[src/rtl/tl_probe_seq.sv]
// Probe sequencer: fans one probe job out over the B channel (one probe per cycle) and collects acks.
// Optional WAIT timeout is compiled in with TL_PROBE_TIMEOUT_EN.
module tl_probe_seq #(
  parameter int N_CLIENTS      = 4,
  parameter int ADDR_W         = 64,
  parameter int SOURCE_W       = 4,
  parameter int TIMEOUT_CYCLES = 1023,
  parameter int CID_W          = (N_CLIENTS > 1) ? $clog2(N_CLIENTS) : 1
) (
  input  logic                 clk,
  input  logic                 rst,
  input  logic                 req_valid_i,
  output logic                 req_ready_o,
  input  logic [ADDR_W-1:0]    req_address_i,
  input  logic [2:0]           req_param_i,
  input  logic [SOURCE_W-1:0]  req_source_i,
  input  logic [N_CLIENTS-1:0] req_mask_i,
  output logic                 b_valid_o,
  input  logic                 b_ready_i,
  output logic [2:0]           b_opcode_o,
  output logic [2:0]           b_param_o,
  output logic [3:0]           b_size_o,
  output logic [SOURCE_W-1:0]  b_source_o,
  output logic [ADDR_W-1:0]    b_address_o,
  output logic [CID_W-1:0]     b_dest_o,
  input  logic                 ack_valid_i,
  input  logic [CID_W-1:0]     ack_client_i,
  input  logic                 ack_data_i,
  output logic                 done_valid_o,
  input  logic                 done_ready_i,
  output logic [N_CLIENTS-1:0] done_mask_o,
  output logic                 done_dirty_o,
  output logic                 done_timeout_o,
  output logic                 err_o,
  output logic                 busy_o
);

  typedef enum logic [1:0] {IDLE, ISSUE, WAIT, DONE} state_t;

  state_t                state_q, state_d;
  logic [ADDR_W-1:0]     addr_q, addr_d;
  logic [2:0]            param_q, param_d;
  logic [SOURCE_W-1:0]   source_q, source_d;
  logic [N_CLIENTS-1:0]  mask_q, mask_d;
  logic [N_CLIENTS-1:0]  issued_q, issued_d;
  logic [N_CLIENTS-1:0]  acked_q, acked_d;
  logic                  dirty_q, dirty_d;
  logic                  timeout_q, timeout_d;
  logic                  err_q, err_d;

  logic [N_CLIENTS-1:0]  pending, dest_oh, ack_oh;
  logic [CID_W-1:0]      dest;
  logic                  ack_hit, issuing, done_st;

`ifdef TL_PROBE_TIMEOUT_EN
  localparam int CNT_W = $clog2(TIMEOUT_CYCLES + 1);
  logic [CNT_W-1:0] cnt_q, cnt_d;
`endif

  always_comb begin
    pending = mask_q & ~issued_q;
    dest_oh = pending & (~pending + 1'b1);
    dest    = '0;
    ack_oh  = '0;
    for (int i = N_CLIENTS - 1; i >= 0; i--) begin
      if (pending[i]) dest = CID_W'(i);
    end
    for (int i = 0; i < N_CLIENTS; i++) begin
      if (ack_client_i == CID_W'(i)) ack_oh[i] = 1'b1;
    end
    issuing = (state_q == ISSUE);
    done_st = (state_q == DONE);
    // Acks only count for probes already on the wire and not yet answered.
    ack_hit = ack_valid_i && (state_q == ISSUE || state_q == WAIT) &&
              |(ack_oh & issued_q & ~acked_q);

    state_d   = state_q;
    addr_d    = addr_q;
    param_d   = param_q;
    source_d  = source_q;
    mask_d    = mask_q;
    issued_d  = issued_q;
    acked_d   = acked_q;
    dirty_d   = dirty_q;
    timeout_d = timeout_q;
    err_d     = err_q;
`ifdef TL_PROBE_TIMEOUT_EN
    cnt_d     = cnt_q;
`endif

    if (ack_valid_i) begin
      if (ack_hit) begin
        acked_d = acked_q | ack_oh;
        dirty_d = dirty_q | ack_data_i;
      end else begin
        err_d = 1'b1;
      end
    end

    case (state_q)
      IDLE: if (req_valid_i) begin
        addr_d    = req_address_i;
        param_d   = req_param_i;
        source_d  = req_source_i;
        mask_d    = req_mask_i;
        issued_d  = '0;
        acked_d   = '0;
        dirty_d   = 1'b0;
        timeout_d = 1'b0;
        state_d   = (req_mask_i == '0) ? DONE : ISSUE;
      end
      ISSUE: if (b_ready_i) begin
        issued_d = issued_q | dest_oh;
        if ((pending & ~dest_oh) == '0) begin
          state_d = (acked_q == mask_q) ? DONE : WAIT;
`ifdef TL_PROBE_TIMEOUT_EN
          cnt_d   = '0;
`endif
        end
      end
      WAIT: begin
        if (acked_q == mask_q) begin
          state_d = DONE;
        end
`ifdef TL_PROBE_TIMEOUT_EN
        else if (ack_hit) begin
          cnt_d = '0;
        end else if (cnt_q == CNT_W'(TIMEOUT_CYCLES - 1)) begin
          state_d   = DONE;
          timeout_d = 1'b1;
        end else begin
          cnt_d = cnt_q + 1'b1;
        end
`endif
      end
      DONE: if (done_ready_i) state_d = IDLE;
      default: state_d = IDLE;
    endcase
  end

  always_ff @(posedge clk or posedge rst) begin
    if (rst) begin
      state_q   <= IDLE;
      addr_q    <= '0;
      param_q   <= '0;
      source_q  <= '0;
      mask_q    <= '0;
      issued_q  <= '0;
      acked_q   <= '0;
      dirty_q   <= 1'b0;
      timeout_q <= 1'b0;
      err_q     <= 1'b0;
`ifdef TL_PROBE_TIMEOUT_EN
      cnt_q     <= '0;
`endif
    end else begin
      state_q   <= state_d;
      addr_q    <= addr_d;
      param_q   <= param_d;
      source_q  <= source_d;
      mask_q    <= mask_d;
      issued_q  <= issued_d;
      acked_q   <= acked_d;
      dirty_q   <= dirty_d;
      timeout_q <= timeout_d;
      err_q     <= err_d;
`ifdef TL_PROBE_TIMEOUT_EN
      cnt_q     <= cnt_d;
`endif
    end
  end

  // Data outputs are zeroed outside their valid state so nothing leaks while idle.
  assign req_ready_o  = (state_q == IDLE);
  assign busy_o       = (state_q != IDLE);
  assign b_valid_o    = issuing;
  assign b_opcode_o   = issuing ? 3'd6 : 3'd0;
  assign b_size_o     = issuing ? 4'd6 : 4'd0;
  assign b_param_o    = issuing ? param_q : '0;
  assign b_source_o   = issuing ? source_q : '0;
  assign b_address_o  = issuing ? addr_q : '0;
  assign b_dest_o     = issuing ? dest : '0;
  assign done_valid_o = done_st;
  assign done_mask_o  = done_st ? mask_q : '0;
  assign done_dirty_o = done_st & dirty_q;
`ifdef TL_PROBE_TIMEOUT_EN
  assign done_timeout_o = done_st & timeout_q;
`else
  assign done_timeout_o = 1'b0;
`endif
  assign err_o        = err_q;

endmodule

[config.mk]
export PLATFORM = asap7
export DESIGN_NAME = tl_probe_seq
export DESIGN_NICKNAME = d
export VERILOG_FILES = /design/src/rtl/tl_probe_seq.sv
export SDC_FILE = /design/constraint.sdc
export NUM_CORES = 1
export LEC_CHECK = 0
export BUFFER_PORTS_ARGS = -buffer_cell BUFx4_ASAP7_75t_R
export CAP_MARGIN = 5
export CORE_ASPECT_RATIO = 1.2
export CORE_MARGIN = 0.75
export CORE_UTILIZATION = 40
export CORNER = WC
export DETAILED_ROUTE_END_ITERATION = 6
export GPL_TIMING_DRIVEN = 0
export PLACE_DENSITY = 0.69
export SLEW_MARGIN = 40
export SYNTH_ARGS = -nofsm -noshare
export SYNTH_HDL_FRONTEND = slang
export SYNTH_SLANG_ARGS = --single-unit
[constraint.sdc]
# times in ps, capacitances in fF
create_clock -name clk -period 470 [get_ports clk]
set_input_delay 47 -clock clk [delete_from_list [all_inputs] [get_ports clk]]
set_output_delay 47 -clock clk [all_outputs]
set_load 3 [all_outputs]
==> Word-level counts from Yosys, hierarchy flattened <==
Cells that the tools add are included.
{ "op_classes": {"add_sub_neg": 1, "eq_ne": 12, "n_mux": 34, "n_bitwise": 14, "reduce_logical": 14} }
{ "ops": {"columns": ["cell", "count"], "rows": [
  ["$mux 64", 1],
  ["$mux 4", 8],
  ["$mux 2", 11],
  ["$and 4x4->4", 5],
  ["$not 4->4", 4],
  ["$mux 1", 9],
  ["$mux 3", 3],
  ["$eq 2x2->1 const B", 4],
  ["$logic_not 4->1", 2],
  ["$or 4x4->4", 2],
  ["$pmux 2 s4", 1],
  ["$pmux 4 s2", 1],
  ["$ne 2x2->1 const B", 3],
  ["$reduce_and 5->1", 1],
  ["$add 4x1->4 const B", 1],
  ["$eq 2x1->1 const B", 2],
  ["$eq 4x4->1", 1],
  ["$logic_not 2->1", 2],
  ["$ne 2x1->1 const B", 2],
  ["$reduce_and 2->1", 2],
  ["$reduce_bool 2->1", 2],
  ["$reduce_or 4->1", 1],
  ["$reduce_and 3->1", 1],
  ["$logic_and 1x1->1", 2],
  ["4 further kinds", 4]
]} }
{ "totals": {"reg_bits": 87, "inputBits": 84, "output_inout_bits": 91, "wordCells": 84} }

==> Logic depth before layout (Yosys ltp) <==
Gate-level depths: netlist of the first run.
{ "depth": {"depth_word": 11, "depth_mapped": 7, "depth_no_buf": 6} }

==> Least setup slack after synthesis of the first run <==
OpenSTA, ideal clock, no wires.
{ "synth_timing": {"path_kind": "flip-flop to output port", "start": "register mask_q[2]", "end": "output b_dest_o[0]", "t_arrival_ps": 318.3, "required_ps": 423.0, "path_slack_ps": 104.7, "stages_incl_launch_ff": 7, "n_path_buf": 1, "cell_sequence": "DFFASRHQNx1 > INVx1 > AND2x2 > INVx1 > AO32x1 > OA211x2 > BUFx2"} }
{ "synth_between": {"elab_chain_len": 5} }
{ "synth_rtl": {"columns": ["item", "line", "text"], "rows": [
  ["start, declared", "44", "logic [N_CLIENTS-1:0] mask_q, mask_d;"],
  ["start signal, assigned", "161", "mask_q <= mask_d;"],
  ["$and 4x4->4", "61", "pending = mask_q & ~issued_q;"],
  ["$mux 2 (3 in a row)", "66", "if (pending[i]) dest = CID_W'(i);"],
  ["$mux 2", "182", "assign b_dest_o = issuing ? dest : '0;"],
  ["end, declared", "25", "output logic [CID_W-1:0] b_dest_o,"]
]} }
Every way passes these cells.

==> Final worst setup path of the first run <==
{ "layout_timing": {"start": "register state_q[0]", "end": "output b_address_o[19]"} }
{ "layout_between": {"elab_chain_len": 2} }
{ "layout_rtl": {"columns": ["item", "line", "text"], "rows": [
  ["start, declared", "40", "state_t state_q, state_d;"],
  ["start signal, assigned", "157", "state_q <= state_d;"],
  ["$eq 2x1->1", "71", "issuing = (state_q == ISSUE);"],
  ["$mux 64", "181", "assign b_address_o = issuing ? addr_q : '0;"],
  ["end, declared", "24", "output logic [ADDR_W-1:0] b_address_o,"]
]} }
Every way passes these cells.

==> flow_results.org, run 1 <==
** Clock network
- H-tree Lvls :: 3
- The tree is rooted in a BUFx4_ASAP7_75t_R.
- After clock tree synthesis, the clock-pin slew on the worst setup and hold paths is about 40 ps.
- TritonCTS built the clock tree.
- The tree built by TritonCTS fans out to 87 sinks.
- Worst-Skew Late Latency :: 94 ps
- In this run, CTS created clock tree buffers numbering 9.
- Counting along the longest clock path gives a buffer depth of 2.

** Floorplan
- During I/O placement, the number of pins put on the boundary was 175.
- The initialized floorplan defines between 50 and 60 standard-cell rows.
- Chip Height :: 15.4 µm
- Placeable core area :: 160 µm²
- The die covers 203 µm².
- Measured along the x axis, the die boundary spans approximately 13 µm.
- For this configuration, the core starts out at a cell density of 0.405.

** Synth
- For this run, the register share of the synthesized area comes to 0.509.
- Synth Flop Type :: DFFASRHQNx1_ASAP7_75t_R
- The most common cell in the synthesized netlist is DFFASRHQNx1_ASAP7_75t_R.
- Synth top area cells :: DFFASRHQNx1_ASAP7_75t_R (51%), OA21x2_ASAP7_75t_R (12%), NOR2x1_ASAP7_75t_R (10%)
- Async S/R FF share, synth :: 1.00
- Summing every instance area after synthesis gives around 65 µm².
- Area share of the largest cell type after synthesis :: 0.509
- The largest total area in the synthesized netlist belongs to DFFASRHQNx1_ASAP7_75t_R.
- Synthesis instantiated 38 different standard cells from the library.
- Count of warnings emitted by yosys :: 1
- Sorting the synthesized cells by how often they occur yields DFFASRHQNx1_ASAP7_75t_R (87), OA21x2_ASAP7_75t_R (79), NOR2x1_ASAP7_75t_R (76).
- Each instance of the synthesized netlist takes up on average 0.150 µm².
- Counting flops and latches in the post-synthesis netlist gives between 80 and 90.
- The cell count after synthesis came out at 432.

** Layout
- After routing the design area is 98.5 µm².
- Area of the multi-input gates :: 27.8 µm²
- 0 antenna diodes ended up in the layout.
- Area added between synthesis and finish :: 52.0%
- Total Nets Final :: 878
- The layout has 863 filler cells.
- Ratio of cells with drive above 1 in the final layout :: 0.524
- The sequential cells in the finished layout cover a total of 33.0 µm².

** Pwr
- Pwr Density :: 2820 mW/mm²
- Summed over all cells, the static leakage comes to 1520 nW.
- Peak supply drop :: approximately 1.1 mV

** Place
- HPWL after detailed placement :: 1160 µm
- At the end of routability-driven placement, the weighted congestion stood at 0.566.
- Cell area after placement :: 90.1 µm²
- Prior to clock tree synthesis, the placed netlist has a worst setup slack of 52.8 ps.
- The count of buffers added on input and output ports is 170.

** Flow run
- Across the run, the number of max-cap violations was 0.

** Global routing
- Grt peak-use layer :: M3
- In the global route stage, M2 resource usage came out at 0.191.
- In the global route stage, overall resource usage came out at 0.0971.
- In the global route stage, M3 resource usage came out at 0.210.
- M4 demand-to-capacity share in global routing :: 0.0254
- Maximum number of pins on one net before global-route repair :: 26
- Via count of the first global-routing pass :: 5424
- First-pass GRT wire length :: 2540 µm
- Leftover overflow at the end of global routing :: 0

** Timing
- The worst path meets setup with 12.7 ps of slack.
- In this run the tightest slew margin relative to its limit is 0.721.
- At the pin with the least slew margin, the transition time is 89.1 ps.
- Final hold viol count :: 0
- # setup viols final :: 0
- Setup repair after global routing could not meet its margin everywhere.
- Max-slew violation count :: 0
- Fmax :: 2190 MHz
- In the finished design, the share of the clock period the worst path needs comes to 0.973.
- Clock skew on the completed layout was measured at 6.21 ps.
- Final Critical Period :: 457 ps

** Hold path
- Along the worst hold path, the cell count comes to 3.
- Class of the tightest hold or removal check :: in2reg

** Critical path
- Start-to-end type of the worst setup path :: reg2out
- The signal on the critical path passes through BUFx6f > INVx3 > NAND2x2 > BUFx3 > NOR2x1 > BUFx4.
- STA classifies the critical path endpoint as a primary output.
- For this run, the slowest stage of the critical path takes about 93 ps.
- Arrival @ worst endpoint :: 410 ps
- Slowest stage cell on the critical path :: DFFASRHQNx1_ASAP7_75t_R
- Crit-path max FO :: 10
- The worst setup path is launched from a flop.
- R2R cell count :: 7
- Required time of the critical path :: around 420 ps

** Routing
- Total routed wirelength :: ~1500 µm
- WL/cell :: roughly 1.7 µm
- After detailed routing, the number of remaining DRC violations is 0.
- ANT nets after route :: 0
- The final route contains ~5200 vias.
- Detailed Routing Iterations Pass 1 :: 4
- Using the TritonRoute via totals, the vias-per-cell ratio works out to roughly 5.8.
- The detailed router finished its first iteration with 76 violations.

** Outcome
- Result of the run :: finished clean
==> placed cells by master (no fill, tap or decap), types with 2 or more instances in the layout <==
cell type / n
BUFx2_ASAP7_75t_R: 108
OA21x2_ASAP7_75t_R: 79
AO21x1_ASAP7_75t_R: 3
OR2x2_ASAP7_75t_R: 4
INVx3_ASAP7_75t_R: 4
NAND2x1_ASAP7_75t_R: 73
DFFASRHQNx1_ASAP7_75t_R: 87
AND4x1_ASAP7_75t_R: 2
NAND2x2_ASAP7_75t_R: 3
BUFx6f_ASAP7_75t_R: 3
XNOR2x2_ASAP7_75t_R: 4
BUFx12f_ASAP7_75t_R: 4
BUFx3_ASAP7_75t_R: 10
TIELOx1_ASAP7_75t_R: 4
TIEHIx1_ASAP7_75t_R: 87
BUFx4_ASAP7_75t_R: 178
INVx1_ASAP7_75t_R: 18
AO22x1_ASAP7_75t_R: 2
OA22x2_ASAP7_75t_R: 2
OR3x1_ASAP7_75t_R: 7
OAI21x1_ASAP7_75t_R: 2
AND3x1_ASAP7_75t_R: 6
AND2x2_ASAP7_75t_R: 4
NOR2x1_ASAP7_75t_R: 76
BUFx4f_ASAP7_75t_R: 4
INVx4_ASAP7_75t_R: 3
AOI21x1_ASAP7_75t_R: 6
==> report_power, final <==
group	switching [W]	internal, W	total [W]
Sequential	0.00000000000000000000149	0.000141	0.000142
Combinational	0.0000139	0.0000215	0.0000366
Clock	0.0000587	0.0000407	0.0000994
==> layout make-up <==
class / count / area share
buffer: 35 / 0.0321
clock inverter: 4 / 0.00355
multi-input combinational: 286 / 0.282
tap: 102 / 0.0302
sequential: 87 / 0.335
tie: 91 / 0.0404
inverter: 22 / 0.0112
clock buffer: 12 / 0.0129
timing repair buffer: 262 / 0.252
==> path summary, 6_finish.rpt <==
kind | from | end | slack, ps
hold / removal | done_ready_i | state_q[1] | 6
hold reg to reg | dirty_q | dirty_q | 86
setup / recovery | state_q[0] | b_address_o[19] | 13
min in group asynchronous | rst | addr_q[22] | 24
setup reg to reg | state_q[0] | addr_q[2] | 30
max in group asynchronous | rst | addr_q[62] | 316
==> what timing repair did <==
action                                  in CTS  in global routing
cloned                                       1                  0
resized for setup                           17                  1
endpoints found under the hold margin       87                  0
setup buffers                                6                  2
endpoints found under the setup margin      72                 31
pin swaps                                    3                  0
hold buffers                                80                  0
==> state kept, by name, indices dropped and copies added, names as in the netlist <==
signal and cells:
err_o 1, state_q 2, mask_q 4, acked_q 4, dirty_q 1, issued_q 4, param_q 3, addr_q 64
source_q 4
==> metrics by stage <==
step / TNS [ps] / utilization / std cells / hold WS, ps / total power (W)
finish: 0 / 0.616 / 901 / 5.69 / 0.000278
global route: -39.0 / 0.616 / 901 / 0.516 / 0.000287
CTS: -1.91 / 0.616 / 900 / 2.70 / 0.000279
detailed placement: 0 / 0.564 / 797 / 72.9 / 0.000174
global placement: -11546 / 0.557 / 793 / 86.0 / 0.000173
floorplan: 0 / - / 521 / 51.5 / 0.000156
==> critical path, delay by kind of cell (launching register included) <==
kind                   cells  cell delay [ps]
buffers and inverters      4              156
DFF                        1               93
and+or+nand+nor            2               65
==> per-layer routing <==
layer	vias to the layer above	wire, µm
M1	2015	-
M2	2763	528
M3	314	799
M4	128	118
M5	0	99
M6	0	0
M7	-	0
==> cell families (layout without fill, tap and decap cells) <==
logic type | count (synthesis) | count (layout) | share of synthesized area
other cells | 2 | 91 | 0.00135
xor+xnor | 4 | 4 | 0.00990
simple gates | 179 | 180 | 0.248
buf+inv | 58 | 335 | 0.0630
compound gates | 102 | 102 | 0.169
flops | 87 | 87 | 0.509
Note: power is estimated with default switching activity, not from simulation.
==> inputs of run 2 (changes only) <==
--- a/config.mk
+++ b/config.mk
@@ -9,11 +9,12 @@
 export CAP_MARGIN = 5
 export CORE_ASPECT_RATIO = 1.2
 export CORE_MARGIN = 0.75
-export CORE_UTILIZATION = 40
+export CORE_UTILIZATION = 30
 export CORNER = WC
 export DETAILED_ROUTE_END_ITERATION = 6
 export GPL_TIMING_DRIVEN = 0
-export PLACE_DENSITY = 0.69
+export MAX_ROUTING_LAYER = M5
+export PLACE_DENSITY = 0.55
 export SLEW_MARGIN = 40
 export SYNTH_ARGS = -nofsm -noshare
 export SYNTH_HDL_FRONTEND = slang
==> constraint.sdc (replaced) <==
# times in ps, capacitances in fF
create_clock -name clk -period 440 [get_ports clk]
set_input_delay 44 -clock clk [delete_from_list [all_inputs] [get_ports clk]]
set_output_delay 44 -clock clk [all_outputs]
set_load 3 [all_outputs]
==> run 2 against run 1 <==
The flow now finishes with violations (setup timing). Combinational power up 6.3%. Critical path type unchanged. Critical endpoint is now b_address_o[17]. Clock power grew 7%. Largest cell class is now non-clock buffers. Via count is 0.44% higher. Register-to-register slack got worse by 8 ps.
==> flow_results.org, run 2 (synthesis results as in run 1) <==
** Clock network
- The tree built by TritonCTS fans out to 87 sinks.
- Clock-pin slew of the registers on the worst-case setup and hold paths :: 40 ps
- CTS Root Buffer Type :: BUFx4_ASAP7_75t_R
- Clock tree from TritonCTS :: done
- Inserted Clock Buffers :: 9
- H-tree Lvls :: 3
- Worst-Skew Late Latency :: 94 ps
- The clock passes through at most 2 buffers.

** Timing
- RSZ-0062 raised after global routing :: true
- For this run, the top clock speed supported by timing is roughly 2300 MHz.
- Final Critical Period :: 442 ps
- The final-report max-slew violation count was 0.
- Setup violations remaining at the end of the flow were counted as 14.
- Worst Max-Slew Pin Slew :: 90.6 ps
- Share of the clock period used by the worst path after layout :: 1.00
- Worst rel slew slack :: 0.717
- Clock Skew :: between 5 and 6 ps
- The hold violation total from the final report was 0.
- Once routing completed, OpenROAD measured the worst setup slack at -1.99 ps.

** Layout
- The finished cells cover between 100 and 150 µm².
- The number of antenna diodes in the final layout is 0.
- Register with the most flip-flops :: addr_q
- Total Nets Final :: 885
- Relative to the synthesized area, the layout overhead comes to 64.5%.
- Leaving out fill and tap cells, the most frequent cell in the layout is BUFx2_ASAP7_75t_R.
- Leading cell types in the layout, fill and taps excluded :: BUFx2_ASAP7_75t_R (109), BUFx4_ASAP7_75t_R (103), DFFASRHQNx1_ASAP7_75t_R (87), TIEHIx1_ASAP7_75t_R (87), OA21x2_ASAP7_75t_R (79)
- Number of flip-flops under the largest register name :: 64
- Ratio of cells with drive above 1 in the final layout :: 0.578

** Routing
- Detailed Routing Iterations Pass 1 :: 2
- The routed layout has 5243 vias.
- Ratio of routed vias to standard cells :: 5.68
- In the routed design, unresolved DRC markers number 0.
- Dividing the detail-routed wire length by the instance count gives approximately 1.8 µm.
- The first routing iteration left 106 violations.
- Total routed wirelength :: 1620 µm
- In this run the remaining antenna-violating nets after routing total 0.

** Hold path
- Class of the tightest hold or removal check :: in2reg

** Critical path
- Startpoint type of the worst setup path :: flop
- Worst Setup End Kind :: primary output
- Crit-path max FO :: 6
- Start-to-end type of the worst setup path :: reg2out
- Data on the critical path is required at its endpoint by 396 ps.
- Arrival @ worst endpoint :: 398 ps

** Place
- Prior to clock tree synthesis, the placed netlist has a worst setup slack of 26.1 ps.
- Count of input and output buffers :: 170
- Cell area after placement :: around 90 µm²
- Final weighted congestion of routability-driven global placement :: 0.602
- The HPWL after detailed placement is 1190 µm.

** Floorplan
- During I/O placement, the number of pins put on the boundary was 175.
- Die outline area :: ~260 µm²
- Standard-cell row count :: slightly below 60
- From left edge to right edge, the die measures about 15 µm.
- The die is 17.6 µm tall.
- The floorplan step defined a core boundary enclosing 213 µm².
- Initial standard-cell utilization of the core :: 0.304

** Global routing
- Grt M2 use :: 0.168
- First-pass GRT wire length :: 2580 µm
- Leftover overflow at the end of global routing :: 0
- Global routing usage summed across all routing layers :: 0.0995
- For this run, global-route usage on M3 was measured as 0.155.
- In this run the most used layer during global routing was M2.
- Entering global routing, the biggest net connects 35 pins.
- The via count of the first global-routing pass is 5314.
- M4 demand-to-capacity share in global routing :: 0.0251

** Flow run
- Number of max-cap violations :: 0

** Pwr
- Peak supply drop :: 1.46 mV
- Power spread over the standard cell area amounts to 2780 mW/mm².
- Leakage power of the design :: 1840 nW

** Outcome
- The final reports fail on setup timing.
- Result of the run :: complete, but fails checks
run 2: cell count changes in the layout (fill, tap and decap cells not counted), moves of 4 or more:
cell | previous run | this run
BUFx4_ASAP7_75t_R | 178 | 103
BUFx6f_ASAP7_75t_R | 3 | 59
NOR2x1_ASAP7_75t_R | 76 | 38
NOR2x2_ASAP7_75t_R | 0 | 38
BUFx4f_ASAP7_75t_R | 4 | 20
BUFx12f_ASAP7_75t_R | 4 | 15
INVx3_ASAP7_75t_R | 4 | 0
run 2: repair_timing:
action                                  4_1_cts  5_1_grt
endpoints found under the setup margin       77       92
cloned                                        4        2
setup buffers                                10        2
endpoints found under the hold margin       107        0
hold buffers                                 81        0
pin swaps                                     3        1
gates resized for setup                     165       65
run 2: power breakdown:
part           internal, W              switching [W]  leakage, nW
Clock            0.0000420                  0.0000640         26.0
Sequential        0.000151  0.00000000000000000000145          259
Combinational    0.0000225                  0.0000148         1560
run 2: critical path, cell delays in order, from the launching register on:
cell,delay (ps)
DFFASRHQNx1_ASAP7_75t_R,93
BUFx6f_ASAP7_75t_R,35
INVx5_ASAP7_75t_R,12
NAND2x2_ASAP7_75t_R,26
BUFx6f_ASAP7_75t_R,46
BUFx12f_ASAP7_75t_R,34
NOR2x1_ASAP7_75t_R,16
BUFx4f_ASAP7_75t_R,35
run 2: final timing paths:
path,start,end,slack (ps),depth (start not counted)
max,state_q[0],b_address_o[17],-2,7
min,ack_data_i,dirty_q,9,4
max reg2reg,state_q[1],addr_q[1],22,7
min reg2reg,dirty_q,dirty_q,94,1
max in group asynchronous,rst,issued_q[2],307,5
min in group asynchronous,rst,addr_q[15],25,4
run 2: cell type report:
type / instances / area [µm²]
sequential: 87 / 33.0
tap: 118 / 3.44
inverter: 22 / 1.17
multi-input combinational: 285 / 29.9
clock inverter: 4 / 0.365
timing repair buffer: 271 / 29.6
buffer: 34 / 4.04
fill: 1104 / 107
tie: 91 / 3.98
clock buffer: 11 / 1.20
run 2: per-stage QoR:
step | std cells | TNS [ps] | utilization | hold slack, ps | total power (W)
after floorplan | 521 | 0 | - | 48.5 | 0.000166
after global placement | 809 | 0 | 0.420 | 86.7 | 0.000184
after detailed placement | 811 | 0 | 0.423 | 81.7 | 0.000185
after CTS | 920 | -41.8 | 0.485 | 5.69 | 0.000299
after global routing | 923 | -1018 | 0.500 | 1.20 | 0.000306
final | 923 | -12.5 | 0.500 | 9.49 | 0.000296
run 2: metal layers:
layer  wire length [µm]  part of all wire  up-vias
M7                    0                 0        -
M6                    0                 0        0
M5                   67             0.041        0
M4                  117             0.072       91
M3                  797              0.49      288
M2                  639              0.39     2837
M1                    -                 -     2027
==> inputs of run 3 (changes only) <==
--- a/config.mk
+++ b/config.mk
@@ -7,7 +7,6 @@
 export LEC_CHECK = 0
 export BUFFER_PORTS_ARGS = -buffer_cell BUFx4_ASAP7_75t_R
 export CAP_MARGIN = 5
-export CORE_ASPECT_RATIO = 1.2
 export CORE_MARGIN = 0.75
 export CORE_UTILIZATION = 30
 export CORNER = WC
==> run 3 against run 2 <==
The flow still finishes with violations (setup timing). Clock skew about the same. Final cell count fell by 0.54%. Worst hold slack better by 0.98 ps. Non-clock buffer count increased by 5. Clock power is 4% higher. Count of clock-buffer cells in the layout unchanged. Register-to-register slack got worse by 4 ps. Utilization up 1.3 points. Die area barely moved. Setup slack lost 0.78 ps. Sequential cell count is the same. Maximum frequency is 0.18% lower.
==> flow_results.org, run 3 (synthesis results as in run 1) <==
** Layout
- Number of diodes :: 0
- Final cell count without fillers :: 918
- Ratio of cells with drive above 1 in the final layout :: 0.620
- Number of fill cells in the layout :: 1103
- More flip-flops sit in one register than any other, and that register is addr_q.
- After routing the design area is roughly 110 µm².
- Total Nets Final :: 890
- The register with the most flip-flops in the layout has 64 of them.
- In the layout the commonest cells are BUFx2_ASAP7_75t_R (106), BUFx4_ASAP7_75t_R (106), DFFASRHQNx1_ASAP7_75t_R (87), TIEHIx1_ASAP7_75t_R (87), OA21x2_ASAP7_75t_R (79).
- Area added between synthesis and finish :: 69.3%

** Timing
- Worst Max-Slew Pin Slew :: between 100 and 150 ps
- Setup violations remaining at the end of the flow were counted as 5.
- Dividing the final minimum period by the clock period gives 1.01.
- The hold violation total from the final report was 0.
- On the final layout, the worst hold slack is 10.5 ps.
- Clock Skew :: 6.01 ps
- For the final routed database, the setup TNS stands at -5.87 ps.
- Setup repair after global routing could not meet its margin everywhere.
- After layout, the minimum clock period comes to approximately 440 ps.
- Worst rel slew slack :: 0.683
- Max-slew violation count :: 0
- Fmax :: 2260 MHz
- Final setup margin :: -2.78 ps

** Clock network
- The tree is rooted in a BUFx4_ASAP7_75t_R.
- Number of clock sinks :: 87
- Clock tree from TritonCTS :: done
- Inserted Clock Buffers :: 9
- H-tree Lvls :: 3
- Maximum clock path buffer count :: 2
- For the worst-skew pair, the clock arrives at the later sink with an insertion delay of 94 ps.
- Clock-pin slew of the registers on the worst-case setup and hold paths :: 39 ps

** Floorplan
- The die is 16.2 µm wide.
- The floorplan step defined a core boundary enclosing 214 µm².
- Standard-cell row count :: 54
- Chip Height :: 16.2 µm
- The die covers about 260 µm².
- approximately 180 I/O pins were placed.
- For this configuration, the core starts out at a cell density of 0.303.

** Critical path
- Crit-path max FO :: 8
- Start-to-end type of the worst setup path :: reg2out
- Required time of the critical path :: roughly 400 ps
- Worst Setup End Kind :: primary output
- Arrival @ worst endpoint :: 399 ps
- The worst setup path is launched from a flop.

** Routing
- The detailed router placed about 5300 vias in this run.
- The pre-antenna-repair detailed-routing pass consisted of 4 iterations.
- Total routed wirelength :: roughly 1600 µm
- Wire segments on M3 add up to 782 µm in the final route.
- ANT nets after route :: 0
- In the routed layout, each cell is associated on average with a via count of 5.74.
- Drt initial violations :: 56
- After detailed routing, the wire length on M2 is 656 µm.
- The routed design uses 123 µm of M4 wire.
- Highest Signal Layer :: M5
- After detailed routing, the average wire length per cell comes to ~1.8 µm.
- In the routed design, unresolved DRC markers number 0.

** Outcome
- Violated checks :: setup timing
- Result of the run :: complete, but fails checks

** Global routing
- Leftover overflow at the end of global routing :: 0
- The via count of the first global-routing pass is ~5400.
- Maximum number of pins on one net before global-route repair :: 36
- Across every metal layer, demand over resource in global routing totals 0.102.
- First-pass GRT wire length :: 2640 µm

** Place
- Placed cell count :: 801
- The HPWL after detailed placement is 1190 µm.
- In this run the tool buffered the top-level ports with 170 buffer cells.
- In this run the cell area measured after placement is between 80 and 90 µm².
- Final weighted congestion of routability-driven global placement :: about 0.62

** Pwr
- The analysis attributes to cell leakage a power of 1980 nW.
- Peak supply drop :: 1.39 mV
- Power spread over the standard cell area amounts to 2740 mW/mm².

** Flow run
- Across the run, the number of max-cap violations was 0.

** Hold path
- The worst hold path belongs to the class in2reg.
-- run 3: cell count changes in the layout (fill, tap and decap cells not counted), sizes merged --
cell,previous run,this run
BUF,316,321
-- run 3: per-layer routing --
layer / GRT usage / vias up
M6: - / 0
M2: 0.176 / 2841
M1: - / 2037
M3: 0.154 / 291
M5: 0.0285 / 0
M7: - / -
M4: 0.0263 / 97
-- run 3: worst paths after layout --
| path | startpoint | endpoint | slack, ps | depth (start not counted) |
|---|---|---|---|---|
| worst max-delay path | state_q[1] | b_dest_o[0] | -3 | 6 |
| worst min-delay path | ack_data_i | dirty_q | 10 | 4 |
| worst max register to register | state_q[1] | addr_q[22] | 18 | 7 |
| worst min register to register | dirty_q | dirty_q | 87 | 1 |
| max in group asynchronous | rst | mask_q[1] | 319 | 5 |
| min in group asynchronous | rst | addr_q[25] | 25 | 4 |
-- run 3: worst max-delay path: stages, from the launching register on --
cell                     delay, ps
DFFASRHQNx1_ASAP7_75t_R         99
BUFx6f_ASAP7_75t_R              36
NAND2x2_ASAP7_75t_R             32
BUFx6f_ASAP7_75t_R              36
INVx6_ASAP7_75t_R               12
OA211x2_ASAP7_75t_R             58
BUFx6f_ASAP7_75t_R              31
-- run 3: layout make-up --
class | instances | area (µm²) | share of cell area
Timing Repair Buffer | 276 | 30.7 | 0.279
Clock buffer | 11 | 1.30 | 0.0118
Sequential cell | 87 | 33.0 | 0.301
Tap cell | 108 | 3.15 | 0.0287
Clock inverter | 4 | 0.350 | 0.00319
Inverter | 22 | 1.21 | 0.0110
Multi-Input combinational cell | 285 | 31.8 | 0.290
Tie cell | 91 | 3.98 | 0.0363
Buffer | 34 | 4.26 | 0.0388
-- run 3: report_power, final --
group	internal [W]	switching (W)
Combinational	0.0000225	0.0000149
Clock	0.0000461	0.0000638
Sequential	0.000151	0.00000000000000000000157
Total	0.000219	0.0000787
-- run 3: repair_timing --
action / in CTS / in global routing
resized for setup: 169 / 114
gates cloned: 7 / 0
hold buffers: 81 / 0
pin swaps: 4 / 1
setup buffers: 15 / 3
hold endpoints to repair: 99 / 0
setup endpoints to repair: 77 / 103
-- run 3: per-stage QoR --
step / total power [W] / worst slack [ps] / utilization
finish: 0.000300 / -2.78 / 0.512
CTS: 0.000302 / -7.06 / 0.489
global placement: 0.000184 / 22.6 / 0.417
global route: 0.000311 / -18.5 / 0.512
floorplan: 0.000166 / 77.7 / -
detailed placement: 0.000185 / 25.9 / 0.420
